[config.mk]
export PLATFORM = ihp-sg13g2
export DESIGN_NAME = alu_arbiter
export DESIGN_NICKNAME = d
export VERILOG_FILES = /design/src/rtl/alu_arbiter_pkg.sv /design/src/rtl/alu_arbiter_rr.sv /design/src/rtl/alu_arbiter.sv
export SDC_FILE = /design/constraint.sdc
export NUM_CORES = 1
export LEC_CHECK = 0
export ABC_AREA = 1
export BUFFER_PORTS_ARGS = -buffer_cell sg13g2_buf_2
export CORE_MARGIN = 30
export CORE_UTILIZATION = 45
export DETAILED_ROUTE_END_ITERATION = 6
export PLACE_DENSITY = 0.8
export SYNTH_ARGS = -nofsm -noshare
export SYNTH_HDL_FRONTEND = slang
export SYNTH_SLANG_ARGS = --single-unit
[constraint.sdc]
create_clock -name clk -period 4.15 [get_ports clk]
set_input_delay 0.83 -clock clk [delete_from_list [all_inputs] [get_ports clk]]
set_output_delay 0.83 -clock clk [all_outputs]
set_load 0.01 [all_outputs]
[src/rtl/alu_arbiter_pkg.sv]
// Shared ALU sizing, opcodes and the arbiter FSM state type.
package alu_arbiter_pkg;

   localparam int unsigned NUM_SIZE      = 16;
   localparam int unsigned CMD_SIZE_LOG2 = 2;
   localparam int unsigned CMD_W         = 2 ** CMD_SIZE_LOG2;

   localparam logic [CMD_W-1:0] NOOP = 4'h0;
   localparam logic [CMD_W-1:0] ADD  = 4'h1;

   typedef enum logic [1:0] {
      ST_IDLE,
      ST_EXEC,
      ST_RESP
   } state_t;

   function automatic logic is_supported(input logic [CMD_W-1:0] cmd);
      return (cmd == NOOP) || (cmd == ADD);
   endfunction

endpackage

[src/rtl/alu_arbiter_rr.sv]
// Combinational round-robin picker: first requester at or after ptr wins.
module rr_arbiter #(
   parameter int unsigned NUM_REQ = 4
) (
   input  logic [NUM_REQ-1:0]         req,
   input  logic [$clog2(NUM_REQ)-1:0] ptr,
   output logic [NUM_REQ-1:0]         grant,
   output logic [$clog2(NUM_REQ)-1:0] gnt_idx
);

   localparam int unsigned IDX_W = $clog2(NUM_REQ);

   logic        found;
   int unsigned idx;

   always_comb begin
      grant   = '0;
      gnt_idx = '0;
      found   = 1'b0;
      idx     = 0;
      for (int unsigned i = 0; i < NUM_REQ; i++) begin
         idx = (32'(ptr) + i) % NUM_REQ;
         if (!found && req[idx]) begin
            found      = 1'b1;
            grant[idx] = 1'b1;
            gnt_idx    = IDX_W'(idx);
         end
      end
   end

endmodule

[src/rtl/alu_arbiter.sv]
// Shares one registered ALU among NUM_REQ requesters (IDLE/EXEC/RESP).
// Optional per-requester grant counters: define ALU_ARB_STATS_EN.
module alu_arbiter
   import alu_arbiter_pkg::*;
#(
   parameter int unsigned NUM_REQ = 4
) (
   input  logic                         clk,
   input  logic                         reset,
   input  logic [NUM_REQ-1:0]           req_valid,
   output logic [NUM_REQ-1:0]           req_ready,
   input  logic signed [NUM_SIZE-1:0]   req_in1 [NUM_REQ],
   input  logic signed [NUM_SIZE-1:0]   req_in2 [NUM_REQ],
   input  logic [CMD_W-1:0]             req_cmd [NUM_REQ],
   output logic                         rsp_valid,
   input  logic                         rsp_ready,
   output logic [$clog2(NUM_REQ)-1:0]   rsp_id,
   output logic signed [NUM_SIZE-1:0]   rsp_data,
   output logic                         rsp_err,
   output logic                         alu_reset,
   output logic                         alu_enable,
   output logic [NUM_SIZE-1:0]          alu_in1,
   output logic [NUM_SIZE-1:0]          alu_in2,
   output logic [CMD_W-1:0]             alu_cmd,
   input  logic [NUM_SIZE-1:0]          alu_out
`ifdef ALU_ARB_STATS_EN
   ,
   output logic [NUM_REQ-1:0][15:0]     stat_grants
`endif
);

   localparam int unsigned IDX_W = $clog2(NUM_REQ);

   state_t             state;
   logic [IDX_W-1:0]   ptr;
   logic [IDX_W-1:0]   gnt_idx;
   logic [NUM_REQ-1:0] grant;
   logic               accept;

   rr_arbiter #(.NUM_REQ(NUM_REQ)) u_rr (
      .req     (req_valid),
      .ptr     (ptr),
      .grant   (grant),
      .gnt_idx (gnt_idx)
   );

   // Acceptance is a same-cycle pulse so that the response lands two cycles later.
   assign accept     = (state == ST_IDLE) && (|req_valid) && !reset;
   assign req_ready  = accept ? grant : '0;
   assign alu_reset  = reset;
   assign alu_enable = !reset;
   assign rsp_data   = rsp_valid ? $signed(alu_out) : '0;

   always_ff @(posedge clk) begin
      if (reset) begin
         state     <= ST_IDLE;
         ptr       <= '0;
         rsp_valid <= 1'b0;
         rsp_id    <= '0;
         rsp_err   <= 1'b0;
         alu_cmd   <= NOOP;
         alu_in1   <= '0;
         alu_in2   <= '0;
      end else begin
         case (state)
            ST_IDLE: begin
               if (accept) begin
                  rsp_id  <= gnt_idx;
                  alu_in1 <= req_in1[gnt_idx];
                  alu_in2 <= req_in2[gnt_idx];
                  alu_cmd <= req_cmd[gnt_idx];
                  ptr     <= (gnt_idx == IDX_W'(NUM_REQ - 1)) ? '0 : gnt_idx + 1'b1;
                  state   <= ST_EXEC;
               end
            end
            ST_EXEC: begin
               rsp_err   <= !is_supported(alu_cmd);
               alu_cmd   <= NOOP;
               alu_in1   <= '0;
               alu_in2   <= '0;
               rsp_valid <= 1'b1;
               state     <= ST_RESP;
            end
            ST_RESP: begin
               if (rsp_ready) begin
                  rsp_valid <= 1'b0;
                  state     <= ST_IDLE;
               end
            end
            default: state <= ST_IDLE;
         endcase
      end
   end

`ifdef ALU_ARB_STATS_EN
   always_ff @(posedge clk) begin
      if (reset) begin
         stat_grants <= '0;
      end else if (accept && (stat_grants[gnt_idx] != 16'hFFFF)) begin
         stat_grants[gnt_idx] <= stat_grants[gnt_idx] + 16'd1;
      end
   end
`endif

endmodule

; ---- After elaboration in Yosys (flattened, before gate mapping)
; Index checks and enable logic that the tools add are counted.
[totals]
input_bits = 167
register_bits = 44
wordCells = 105
[classes]
eq_ne = 6
reduce_logical = 24
addsub = 4
n_bitwise = 4
order_cmp = 9
muxes = 50
[op_table]
columns = op, n
row1 = 2-to-1 mux 16 bit, 7
row2 = binary-select mux 16 bit (select 2 bit), 2
row3 = one-hot mux 16 bit (2 select lines), 2
row4 = 2-to-1 mux 4 bit, 8
row5 = 2-to-1 mux 2 bit, 7
row6 = "< comparator 2 x 3 -> 1 bit, second input constant", 4
row7 = 2-to-1 mux 1 bit, 12
row8 = bitwise OR 4 bit, 3
row9 = logical AND 1 bit, 9
row10 = binary-select mux 1 bit (select 2 bit), 4
row11 = binary-select mux 4 bit (select 2 bit), 1
row12 = demux 1 bit (select 2 bit), 4
row13 = "greater-or-equal comparator 2 x 1 -> 1 bit, second input constant", 4
row14 = one-hot mux 4 bit (2 select lines), 1
row15 = AND reduction 2 bit, 4
row16 = one-hot mux 2 bit (3 select lines), 1
row17 = zero test 1 bit, 5
row18 = "adder 2 x 1 -> 2 bit, second input constant", 2
row19 = "adder 2 bit, second input constant", 2
row20 = "== test 2 bit, second input constant", 2
row21 = "== test 4 x 1 -> 1 bit, second input constant", 1
row22 = zero test 4 bit, 1
row23 = "inequality test 2 bit, second input constant", 2
row24 = nonzero test 2 bit, 2
row25 = other kinds (7), 7

; ---- Depth between registers and ports, before layout
; Gate-level depths: netlist (run 1).
[depth]
ltp_word = 18
mapped_depth = 17
ltp_nobuf = 14

; ---- Hierarchy
; From an unflattened synthesis (run 1), not the netlist that was laid out.
[unflattened]
cells_unflattened = 580
hier_area_um2 = 6755.0
[modules_own_cells]
columns = module, area_each_um2, cells_per_inst, n_inst
row1 = alu_arbiter, 6051.0, 503, 1
row2 = rr_arbiter, 704.0, 77, 1

; ---- Worst setup path before layout (run 1)
; OpenSTA, ideal clock, no wires.
[synth_timing]
path_type = input-to-output
startpoint = input port req_valid[2]
endpoint = output port req_ready[3]
stages = 14
path_slack_ns = 1.547
arrival_ns = 1.773
required_time_ns = 3.320
cell_sequence = nor2_2 -> inv_1 -> nand2_1 -> nand2_1 -> nor2_2 -> nand2_2 -> nand3_1 -> buf_2 -> nand2_2 -> buf_8 -> buf_4 -> nor2_1 -> inv_1 -> nor2_1
[synth_via]
elab_chain_cells = 13
[synth_lines]
columns = element, line_no
row1 = from (decl), alu_arbiter.sv:10  ; input logic [NUM_REQ-1:0] req_valid,
row2 = binary-select mux 1 bit (select 2 bit), alu_arbiter_rr.sv:23  ; if (!found && req[idx]) begin
row3 = 2-to-1 mux 1 bit (not written as such), alu_arbiter_rr.sv:23
row4 = 2-to-1 mux 1 bit, alu_arbiter_rr.sv:23
row5 = zero test 1 bit, alu_arbiter_rr.sv:23
row6 = logical AND 1 bit, alu_arbiter_rr.sv:23
row7 = 2-to-1 mux 1 bit, alu_arbiter_rr.sv:23
row8 = zero test 1 bit, alu_arbiter_rr.sv:23
row9 = logical AND 1 bit, alu_arbiter_rr.sv:23
row10 = 2-to-1 mux 1 bit, alu_arbiter_rr.sv:23
row11 = zero test 1 bit, alu_arbiter_rr.sv:23
row12 = logical AND 1 bit, alu_arbiter_rr.sv:23
row13 = 2-to-1 mux 4 bit, alu_arbiter_rr.sv:23
row14 = 2-to-1 mux 4 bit *, alu_arbiter.sv:49  ; assign req_ready = accept ? grant : '0;
row15 = to (decl), alu_arbiter.sv:11  ; output logic [NUM_REQ-1:0] req_ready,
; Mark *: on every way between the ends. The rest lies on a longest branch, timed or not. The select of a mux whose other input is x is not followed.

; ---- Worst setup path in the final report (run 1)
[layout_timing]
startpoint = register ptr[0]
endpoint = output port req_ready[3]
[layout_via]
elab_chain_cells = 13
[layout_lines]
columns = element, line_no
row1 = from (decl), alu_arbiter.sv:35  ; logic [IDX_W-1:0] ptr;
row2 = from (signal assigned), alu_arbiter.sv:72  ; ptr <= (gnt_idx == IDX_W'(NUM_REQ - 1)) ? '0 : gnt_idx + 1'b1;
row3 = branches (longest 11 deep; another with < comparator 2 x 3 -> 1 bit), n/a
row4 = 2-to-1 mux 4 bit *, alu_arbiter_rr.sv:23
row5 = 2-to-1 mux 4 bit *, alu_arbiter.sv:49
; Mark *: on every way between the ends. The select of a mux whose other input is x is not followed.

==> results of run 1 <==
-- power by group through the flow --
| stage | Clock [W] | Sequential [W] | Combinational [W] |
|---|---|---|---|
| floorplan | 0 | 0.000768 | 0.000684 |
| global placement | 0 | 0.000756 | 0.000926 |
| detailed placement | 0 | 0.000760 | 0.000952 |
| CTS | 0.000186 | 0.000752 | 0.000955 |
| global route | 0.000201 | 0.000759 | 0.00107 |
| finish | 0.000179 | 0.000750 | 0.000959 |
-- registers in the layout, summed over array words and instances (netlist names) --
name and flops:
rsp_err 1, alu_in1 16, alu_in2 16, ptr 2, rsp_valid 1, alu_cmd 4, rsp_id 2, state 2
-- metal layers --
layer / global-route usage (%) / up-vias
Metal3: 13.72 / 126
Metal2: 21.93 / 1997
Metal5: 0 / -
Metal4: 0.3563 / 2
Metal1: - / 2419
-- worst min-delay path by stage --
stage,from,slack [ps],cells past startpoint,endpoint
after floorplan,alu_in1[6],310,2,alu_in1[6]
after global placement,alu_in2[6],290,2,alu_in2[6]
after detailed placement,alu_in2[8],300,2,alu_in2[8]
after CTS,alu_in2[8],310,2,alu_in2[8]
after global routing,alu_in2[8],330,2,alu_in2[8]
final,alu_in2[8],310,2,alu_in2[8]
-- cell families after synthesis --
kind of cell              Yosys count  share of synthesized area (%)
AOI/OAI and AO/OA                  26                          3.487
xor gates and xnor gates            1                         0.2130
buffers and inverters              94                          10.92
DFF                                44                          31.63
other                               1                         0.1065
and+or+nand+nor                   431                          53.65
-- final cells by class --
type                    instances  area [sq um]
clock buffers                   9         130.6
tie cells                      44         319.3
fillers                       865          5547
flip-flops and latches         44          2156
inverters                      54         306.6
repair buffers                276          2417
multi-input cells             458          3908
clock inverters                 4         21.77
-- per-stage QoR --
step	power, W	hold slack (ps)
after floorplan	0.001452	309.8
after global placement	0.001682	293.5
after detailed placement	0.001712	296.5
after CTS	0.001894	309.4
after global routing	0.002029	328.6
final	0.001888	307.2
-- worst register-to-register path, delay by kind of cell (launching register included) --
family,cells,stage delay [ps]
buf+inv,8,1350
flops,1,230
simple gates,11,1040
-- cell usage after synthesis (all sizes together) --
library cell,n
nand3,77
nand3b,17
buf,40
nor3,4
nand2b,108
nand2,127
a22oi,1
and2,10
dfrbpq,44
a21oi,15
inv,54
xnor2,1
o21ai,10
nor2b,21
tiehi,1
nor4,3
nor2,64
==> results.tsv, run 1 <==
metric	value	unit
CP Buf/Inv Count	7	
Clock Path Buffers	2	
CP Launch Point	ptr[0]	
critical path peak fanout	8	
Synth top area share	31.63	%
combinational share of power	50.8	%
status	complete, no violations	
Metal3 routed WL	9818	microns
fmax	327.5	MHz
WP data required	3320	ps
Worst Hold Class	flop to flop	
Max-cap violations	0	
Crit path depth	16	
Overflow after GRT	0	
TritonCTS clock tree	built	
endpoints failing setup	0	
max layer used	Metal5	
first-pass GRT wire length	32620	microns
Post-CTS Setup Inserts	0	
Via density	5.111	
most common cell after layout, fill and taps aside	buf_2	
Net Switching	0.0007043	W
Static Leak	389.0	nW
Site Rows	32	
Slew headroom	83.15	%
most frequent CP cell	nand2_1	
Worst-Skew Late Latency	230	ps
Post-Place Cells	876	
min Tclk post-route	3054	ps
actual slew at the worst max-slew pin	422.6	ps
sequential share of power	39.7	%
Metal2 WL	11960	microns
area leader, netlist	dfrbpq_1	
Ports	229	
top post-synthesis cells by area	dfrbpq_1 (32%), nand2b_1 (14%), nand2_1 (13%), nand3_1 (10%), nor2_1 (6.3%)	
nets@finish	1054	
setup_tns	0	ps
# DRC	0	
Top delay family on crit path	buffers and inverters	
Metal4 wire length	803	microns
clock skew	5.273	ps
Starting Density	46.03	%
RSZ-0062 raised after global routing	no	
Tot GR Track Use	8.768	%
Tcrit/Tclk final	73.59	%
Sw Ratio	37.30	%
clock sink count	44	
vias in the first global route	4631	
Avg WL per Cell	25.41	microns
share of layout cells above drive strength 1	27.78	%
pwr dens	203.9	nW/um^2
crit path kind	flop to primary output	
Setup WS pre-CTS	1219	ps
DP Wirelength	20050	microns
Worst Setup Start Kind	flop	
hold buffers post-CTS	0	
Ys Warns	1	
htree depth	3	
CORE AREA	14810	sq um
final cell count without fillers	889	
# Taps	0	
Root Driver	buf_4	
sequential fraction of the synthesis area	31.63	%
Syn Inst Count	597	
Fin. Hold Viols	0	
Clock transition at path regs	40	ps
CTS buffer count	9	
setup slack after layout	1096	ps
final wirelength	22590	microns
die span in x	183.1	microns
Routed Antenna Nets	0	
GP Congestion	0.6173	
post-place instance area	9106	sq um
Yosys reg bits	44	
commonest non-fill, non-tap cells in the layout	buf_2 (228), nand2_1 (125), nand2b_1 (108)	
Avg Cell Area, Syn	11.42	sq um
reg2reg end	alu_in2[4]	
clock power share	9.5	%
CP arrival	2220	ps
max-fanout violation count	0	
initial antenna violation count	0	
die area	33510	sq um
Pins Over Slew Limit	0	
Worst path slowest cell	nand3_1	
die height	183.1	microns
largest net degree at the start of global routing	9	
input/output buffers	228	
Synth cell types	24	
Critical R2R Launch	ptr[0]	
R2R depth	19	
Setup crit end	req_ready[3]	
Peak supply drop	5353	uV
via count	4544	
register-to-register setup slack	1410	ps
fin util	62.54	%
post-CTS resize count	0	
DRT iter0 DRCs	165	
DRT Pass-1 Iters	4	
crit-path max cell delay	240	ps
diodes inserted	0	
CP Cell Sequence	buf_1 > buf_1 > inv_4 > buf_1 > nand2_1 > nand2_1 > nand2_1 > nand2_1 > nand2_1 > nand3_1 > nand2_2 > buf_1 > nor2_1 > inv_1 > nor2_1 > buf_2	
Synth Cell Area	6815	sq um
final instance area	9259	sq um
CP Capture Type	primary output	
Layout area overhead	35.86	%
Internal Power	0.001184	W
Note: power is estimated with default switching activity, not from simulation.
==> inputs of run 2 (changes only) <==
--- a/config.mk
+++ b/config.mk
@@ -8,7 +8,7 @@
 export ABC_AREA = 1
 export BUFFER_PORTS_ARGS = -buffer_cell sg13g2_buf_2
 export CORE_MARGIN = 30
-export CORE_UTILIZATION = 45
+export CORE_UTILIZATION = 43
 export DETAILED_ROUTE_END_ITERATION = 6
 export PLACE_DENSITY = 0.8
 export SYNTH_ARGS = -nofsm -noshare
==> constraint.sdc (replaced) <==
create_clock -name clk -period 2.7 [get_ports clk]
set_input_delay 0.54 -clock clk [delete_from_list [all_inputs] [get_ports clk]]
set_output_delay 0.54 -clock clk [all_outputs]
set_load 0.01 [all_outputs]
==> run 2 against run 1 <==
Worst setup slack lost 770 ps; critical path type unchanged; die area up 3.1%; non-clock buffer count up 3; sequential cell count stayed put; global-route usage shrank 0.46 points; critical endpoint unchanged; clock power increased by 53%; highest routed layer is now Metal4; largest power group unchanged.
==> results.tsv, run 2 (synthesis gave the netlist of run 1 again) <==
metric	value	unit	change
Ports	229		unchanged
total power	0.002884	W	was 0.001888 W
CP Cell Sequence	buf_1 > buf_1 > nor2_1 > nor2_2 > nand2_1 > nor2_2 > nand2_2 > nand3_1 > nand2_2 > nor2_1 > inv_1 > nor2_1 > buf_2		was buf_1 > buf_1 > inv_4 > buf_1 > nand2_1 > nand2_1 > nand2_1 > nand2_1 > nand2_1 > nand3_1 > nand2_2 > buf_1 > nor2_1 > inv_1 > nor2_1 > buf_2
Worst Setup Start Kind	flop		unchanged
Setup WS pre-CTS	403.4	ps	was 1219 ps
Clock Path Buffers	2		unchanged
initial antenna violation count	0		unchanged
Starting Density	43.61	%	was 46.03%
commonest non-fill, non-tap cells in the layout	buf_2 (229), nand2_1 (125), nand2b_1 (108)		was buf_2 (228), nand2_1 (125), nand2b_1 (108)
Tot GR Track Use	8.308	%	was 8.768%
Fin. Hold Viols	0		unchanged
Worst-Skew Late Latency	220	ps	was 230 ps
fmax	420.8	MHz	
Worst path slowest cell	dfrbpq_1		was nand3_1
vias in the first global route	4530		was 4,631
DRT iter0 DRCs	164		was 165
setup slack after layout	323.8	ps	was 1096 ps
clock sink count	44		unchanged
status	complete, no violations		unchanged
CTS buffer count	9		unchanged
input/output buffers	228		unchanged
DP Wirelength	19230	microns	was 20,050 microns
hold path start	alu_in2[8]		unchanged
final instance area	9299	sq um	was 9259 sq um
first-pass GRT wire length	31630	microns	was 32,620 microns
crit-path max cell delay	290	ps	was 240 ps
RSZ-0062 raised after global routing	no		unchanged
die span in x	185.9	microns	was 183.1 microns
max-fanout violation count	0		unchanged
most frequent CP cell	nor2_1		was nand2_1
Multi-input gate area	3908	sq um	unchanged
most common cell after layout, fill and taps aside	buf_2		unchanged
CP Buf/Inv Count	4		was 7
nets@finish	1057		was 1,054
post-CTS resize count	0		unchanged
CP arrival	1840	ps	was 2220 ps
actual slew at the worst max-slew pin	425.0	ps	was 422.6 ps
post-place instance area	9146	sq um	was 9106 sq um
Site Rows	33		was 32
GP Congestion	0.6205		was 0.6173
# DRC	0		unchanged
setup_tns	0	ps	unchanged
total area of sequential cells	2156	sq um	unchanged
Avg WL per Cell	24.37	microns	was 25.41 microns
Root Driver	buf_4		unchanged
largest registers	alu_in1: 16 flops, alu_in2: 16 flops, alu_cmd: 4 flops		unchanged
share of layout cells above drive strength 1	27.91	%	was 27.78%
CP Capture Type	primary output		unchanged
Via density	4.818		was 5.111
critical path peak fanout	8		unchanged
crit path kind	flop to primary output		unchanged
WP data required	2160	ps	was 3320 ps
final wirelength	21740	microns	was 22,590 microns
pwr dens	310.1	nW/um^2	was 203.9 nW/um^2
Tcrit/Tclk final	88.01	%	
Routed Antenna Nets	0		unchanged
# Taps	0		unchanged
htree depth	3		unchanged
die area	34560	sq um	was 33,510 sq um
Clock transition at path regs	50	ps	was 40 ps
largest net degree at the start of global routing	9		unchanged
hold buffers post-CTS	0		unchanged
min Tclk post-route	2376	ps	
Slew headroom	83.05	%	was 83.15%
TritonCTS clock tree	built		unchanged
Worst Hold Class	flop to flop		unchanged
Layout area overhead	36.45	%	was 35.86%
via count	4298		was 4,544
DRT Pass-1 Iters	4		unchanged
endpoints failing setup	0		unchanged
CP Launch Point	ptr[0]		unchanged
Top delay family on crit path	simple AND/OR/NAND/NOR gates		was buffers and inverters
Max-cap violations	0		unchanged
FILL cells	964		was 865
diodes inserted	0		unchanged
Pins Over Slew Limit	0		unchanged
Static Leak	432.3	nW	was 389.0 nW
Critical R2R Launch	ptr[0]		unchanged
clock skew	4.495	ps	was 5.273 ps
Post-CTS Setup Inserts	0		unchanged
worst hold margin	309.1	ps	was 307.2 ps
Overflow after GRT	0		unchanged
die height	185.9	microns	was 183.1 microns
CORE AREA	15630	sq um	was 14,810 sq um
Peak supply drop	8295	uV	was 5353 uV
==> run 2: cell count changes in the layout (fill, tap and decap cells not counted), sizes merged <==
cell / change
buf: +3
==> run 2: path summary, 6_finish.rpt <==
check | end | slack, ps | cells after the start
min reg2reg | alu_in2[8] | 310 | 2
max reg2reg | alu_in2[9] | 470 | 16
min | alu_in2[8] | 310 | 2
max | req_ready[3] | 320 | 13
==> run 2: worst register-to-register path, delay by kind of cell (launching register included) <==
kind,cells,stage delay [ps]
and+or+nand+nor,11,990
DFF,1,290
buffers and inverters,5,810
==> run 2: layout make-up <==
cell class / instances / area share [%]
multi-input combinational: 458 / 42.03
inverter: 54 / 3.298
clock inverter: 4 / 0.2341
sequential: 44 / 23.18
timing repair buffer: 279 / 26.42
clock buffer: 9 / 1.405
tie: 44 / 3.434
==> run 2: layer usage <==
metal,up-vias,wire [microns],global-route usage (%)
Metal1,2428,-,-
Metal2,1819,11380,19.68
Metal3,51,10090,14.12
Metal4,0,262,0
Metal5,-,0,0
==> run 2: through the flow <==
step	cells	util, %
2_1_floorplan	640	-
3_3_place_gp	879	58.53
3_5_place_dp	879	58.53
4_1_cts	892	59.50
5_1_grt	892	59.50
6_report	892	59.50
==> run 2: power by group <==
part           switching (W)  total, W  internal (W)
Sequential         0.0000591   0.00116       0.00110
Combinational       0.000853   0.00146      0.000603
Clock               0.000146  0.000273      0.000127
==> inputs of run 3 (changes only) <==
--- a/config.mk
+++ b/config.mk
@@ -6,7 +6,7 @@
 export NUM_CORES = 1
 export LEC_CHECK = 0
 export ABC_AREA = 1
-export BUFFER_PORTS_ARGS = -buffer_cell sg13g2_buf_2
+export BUFFER_PORTS_ARGS = -buffer_cell sg13g2_buf_4
 export CORE_MARGIN = 30
 export CORE_UTILIZATION = 43
 export DETAILED_ROUTE_END_ITERATION = 6
==> run 3 against run 2 <==
Routed wire length is 7.9% higher; power is 5.6% higher; critical endpoint unchanged; largest power group unchanged; via count is 4.8% higher.
==> results.tsv, run 3 (synthesis gave the netlist of run 1 again) <==
metric	value	unit	change
CORE AREA	15630	sq um	unchanged
Site Rows	33		unchanged
Root Driver	buf_4		unchanged
hold buffers post-CTS	0		unchanged
Static Leak	399.0	nW	was 432.3 nW
Worst-Skew Late Latency	230	ps	was 220 ps
fmax	416.3	MHz	was 420.8 MHz
total area of sequential cells	2156	sq um	unchanged
clock skew	6.732	ps	was 4.495 ps
crit path kind	flop to primary output		unchanged
CP arrival	1860	ps	was 1840 ps
min Tclk post-route	2402	ps	was 2376 ps
Max-cap violations	0		unchanged
most frequent CP cell	nor2_1		unchanged
Routed Antenna Nets	0		unchanged
first-pass GRT wire length	34080	microns	was 31,630 microns
DRT iter0 DRCs	200		was 164
vias in the first global route	4625		was 4,530
nets@finish	1061		was 1,057
TritonCTS clock tree	built		unchanged
CP Buf/Inv Count	4		unchanged
setup_tns	0	ps	unchanged
Top delay family on crit path	simple AND/OR/NAND/NOR gates		unchanged
CTS buffer count	9		unchanged
Peak supply drop	10010	uV	was 8295 uV
endpoints failing setup	0		unchanged
critical path peak fanout	8		unchanged
die height	185.9	microns	unchanged
crit-path max cell delay	290	ps	about the same
Pins Over Slew Limit	0		unchanged
Layout area overhead	54.90	%	was 36.45%
Slew headroom	84.44	%	was 83.05%
Avg WL per Cell	26.18	microns	was 24.37 microns
commonest non-fill, non-tap cells in the layout	buf_4 (237), nand2_1 (125), nand2b_1 (108)		was buf_2 (229), nand2_1 (125), nand2b_1 (108)
largest net degree at the start of global routing	9		unchanged
input/output buffers	228		unchanged
RSZ-0062 raised after global routing	no		unchanged
register-to-register setup slack	350	ps	was 470 ps
die span in x	185.9	microns	unchanged
share of layout cells above drive strength 1	27.90	%	was 27.91%
# DRC	0		unchanged
Clock transition at path regs	40	ps	was 50 ps
die area	34560	sq um	unchanged
Worst path slowest cell	dfrbpq_1		unchanged
pwr dens	288.5	nW/um^2	was 310.1 nW/um^2
actual slew at the worst max-slew pin	390.1	ps	was 425.0 ps
largest registers	alu_in1: 16 flops, alu_in2: 16 flops, alu_cmd: 4 flops		unchanged
Tcrit/Tclk final	88.96	%	was 88.01%
CP Capture Type	primary output		unchanged
via count	4506		was 4,298
DP Wirelength	20980	microns	was 19,230 microns
diodes inserted	0		unchanged
Fin. Hold Viols	0		unchanged
status	complete, no violations		unchanged
# Taps	0		unchanged
Worst Setup Start Kind	flop		unchanged
htree depth	3		unchanged
FILL cells	813		was 964
Via density	5.029		was 4.818
Ports	229		unchanged
post-CTS resize count	0		unchanged
initial antenna violation count	0		unchanged
CP Cell Sequence	buf_1 > buf_1 > nor2_2 > nor3_1 > nor2_1 > nand2_1 > nand3_1 > nand2_2 > nor2_1 > inv_1 > nor2_1 > buf_4		was buf_1 > buf_1 > nor2_1 > nor2_2 > nand2_1 > nor2_2 > nand2_2 > nand3_1 > nand2_2 > nor2_1 > inv_1 > nor2_1 > buf_2
total power	0.003045	W	was 0.002884 W
most common cell after layout, fill and taps aside	buf_4		was buf_2
Clock Path Buffers	2		unchanged
WP data required	2160	ps	about the same
GP Congestion	0.6185		was 0.6205
final wirelength	23460	microns	was 21,740 microns
Tot GR Track Use	8.970	%	was 8.308%
max-fanout violation count	0		unchanged
clock sink count	44		unchanged
Starting Density	43.61	%	unchanged
DRT Pass-1 Iters	4		unchanged
Overflow after GRT	0		unchanged
Post-CTS Setup Inserts	0		unchanged
Worst Hold Class	flop to flop		unchanged
Multi-input gate area	3908	sq um	unchanged
## run 3: cell count changes in the layout (fill, tap and decap cells not counted)
| cell | change |
|---|---|
| buf_2 | -226 |
| buf_4 | +228 |
| buf_1 | +3 |
| buf_8 | -1 |
## run 3: path summary, 6_finish.rpt
kind / from / endpoint / cells past startpoint
worst max-delay path: ptr[0] / req_ready[3] / 12
worst max register to register: ptr[0] / alu_in1[13] / 16
worst min-delay path: alu_in1[9] / alu_in1[9] / 2
worst min register to register: alu_in1[9] / alu_in1[9] / 2
## run 3: final cells by class
| cell class | instances | share of cell area [%] |
|---|---|---|
| Clock inverter | 4 | 0.2063 |
| Tie cell | 44 | 3.025 |
| Clock buffer | 9 | 1.238 |
| Timing Repair Buffer | 283 | 35.18 |
| Multi-Input combinational cell | 458 | 37.02 |
| Sequential cell | 44 | 20.42 |
| Inverter | 54 | 2.905 |
## run 3: layer usage
| layer | global-route usage, % | share of wire [%] | wire (microns) |
|---|---|---|---|
| Metal5 | 0 | 0.10 | 24 |
| Metal4 | 0 | 1.6 | 379 |
| Metal2 | 21.97 | 53 | 12490 |
| Metal3 | 14.67 | 45 | 10570 |
## run 3: worst min-delay path, stage by stage, from the launching register on
cell and delay, ps:
dfrbpq_1 180, nand2_1 40, a21oi_1 60
## run 3: power breakdown
part | internal [W] | switching [W]
Combinational | 0.000729 | 0.000875
Sequential | 0.00110 | 0.0000686
Clock | 0.000127 | 0.000149
## run 3: through the flow
step / cell area (sq um) / std cells / worst slack, ps / hold slack (ps) / util [%]
after detailed placement: 10400 / 883 / 395.8 / 301.9 / 66.57
after floorplan: 7127 / 640 / 676.8 / 309.8 / -
after CTS: 10560 / 896 / 308.1 / 316.3 / 67.55
final: 10560 / 896 / 298.0 / 313.7 / 67.55
after global placement: 10400 / 883 / 509.4 / 296.7 / 66.57
after global routing: 10560 / 896 / 84.89 / 328.9 / 67.55
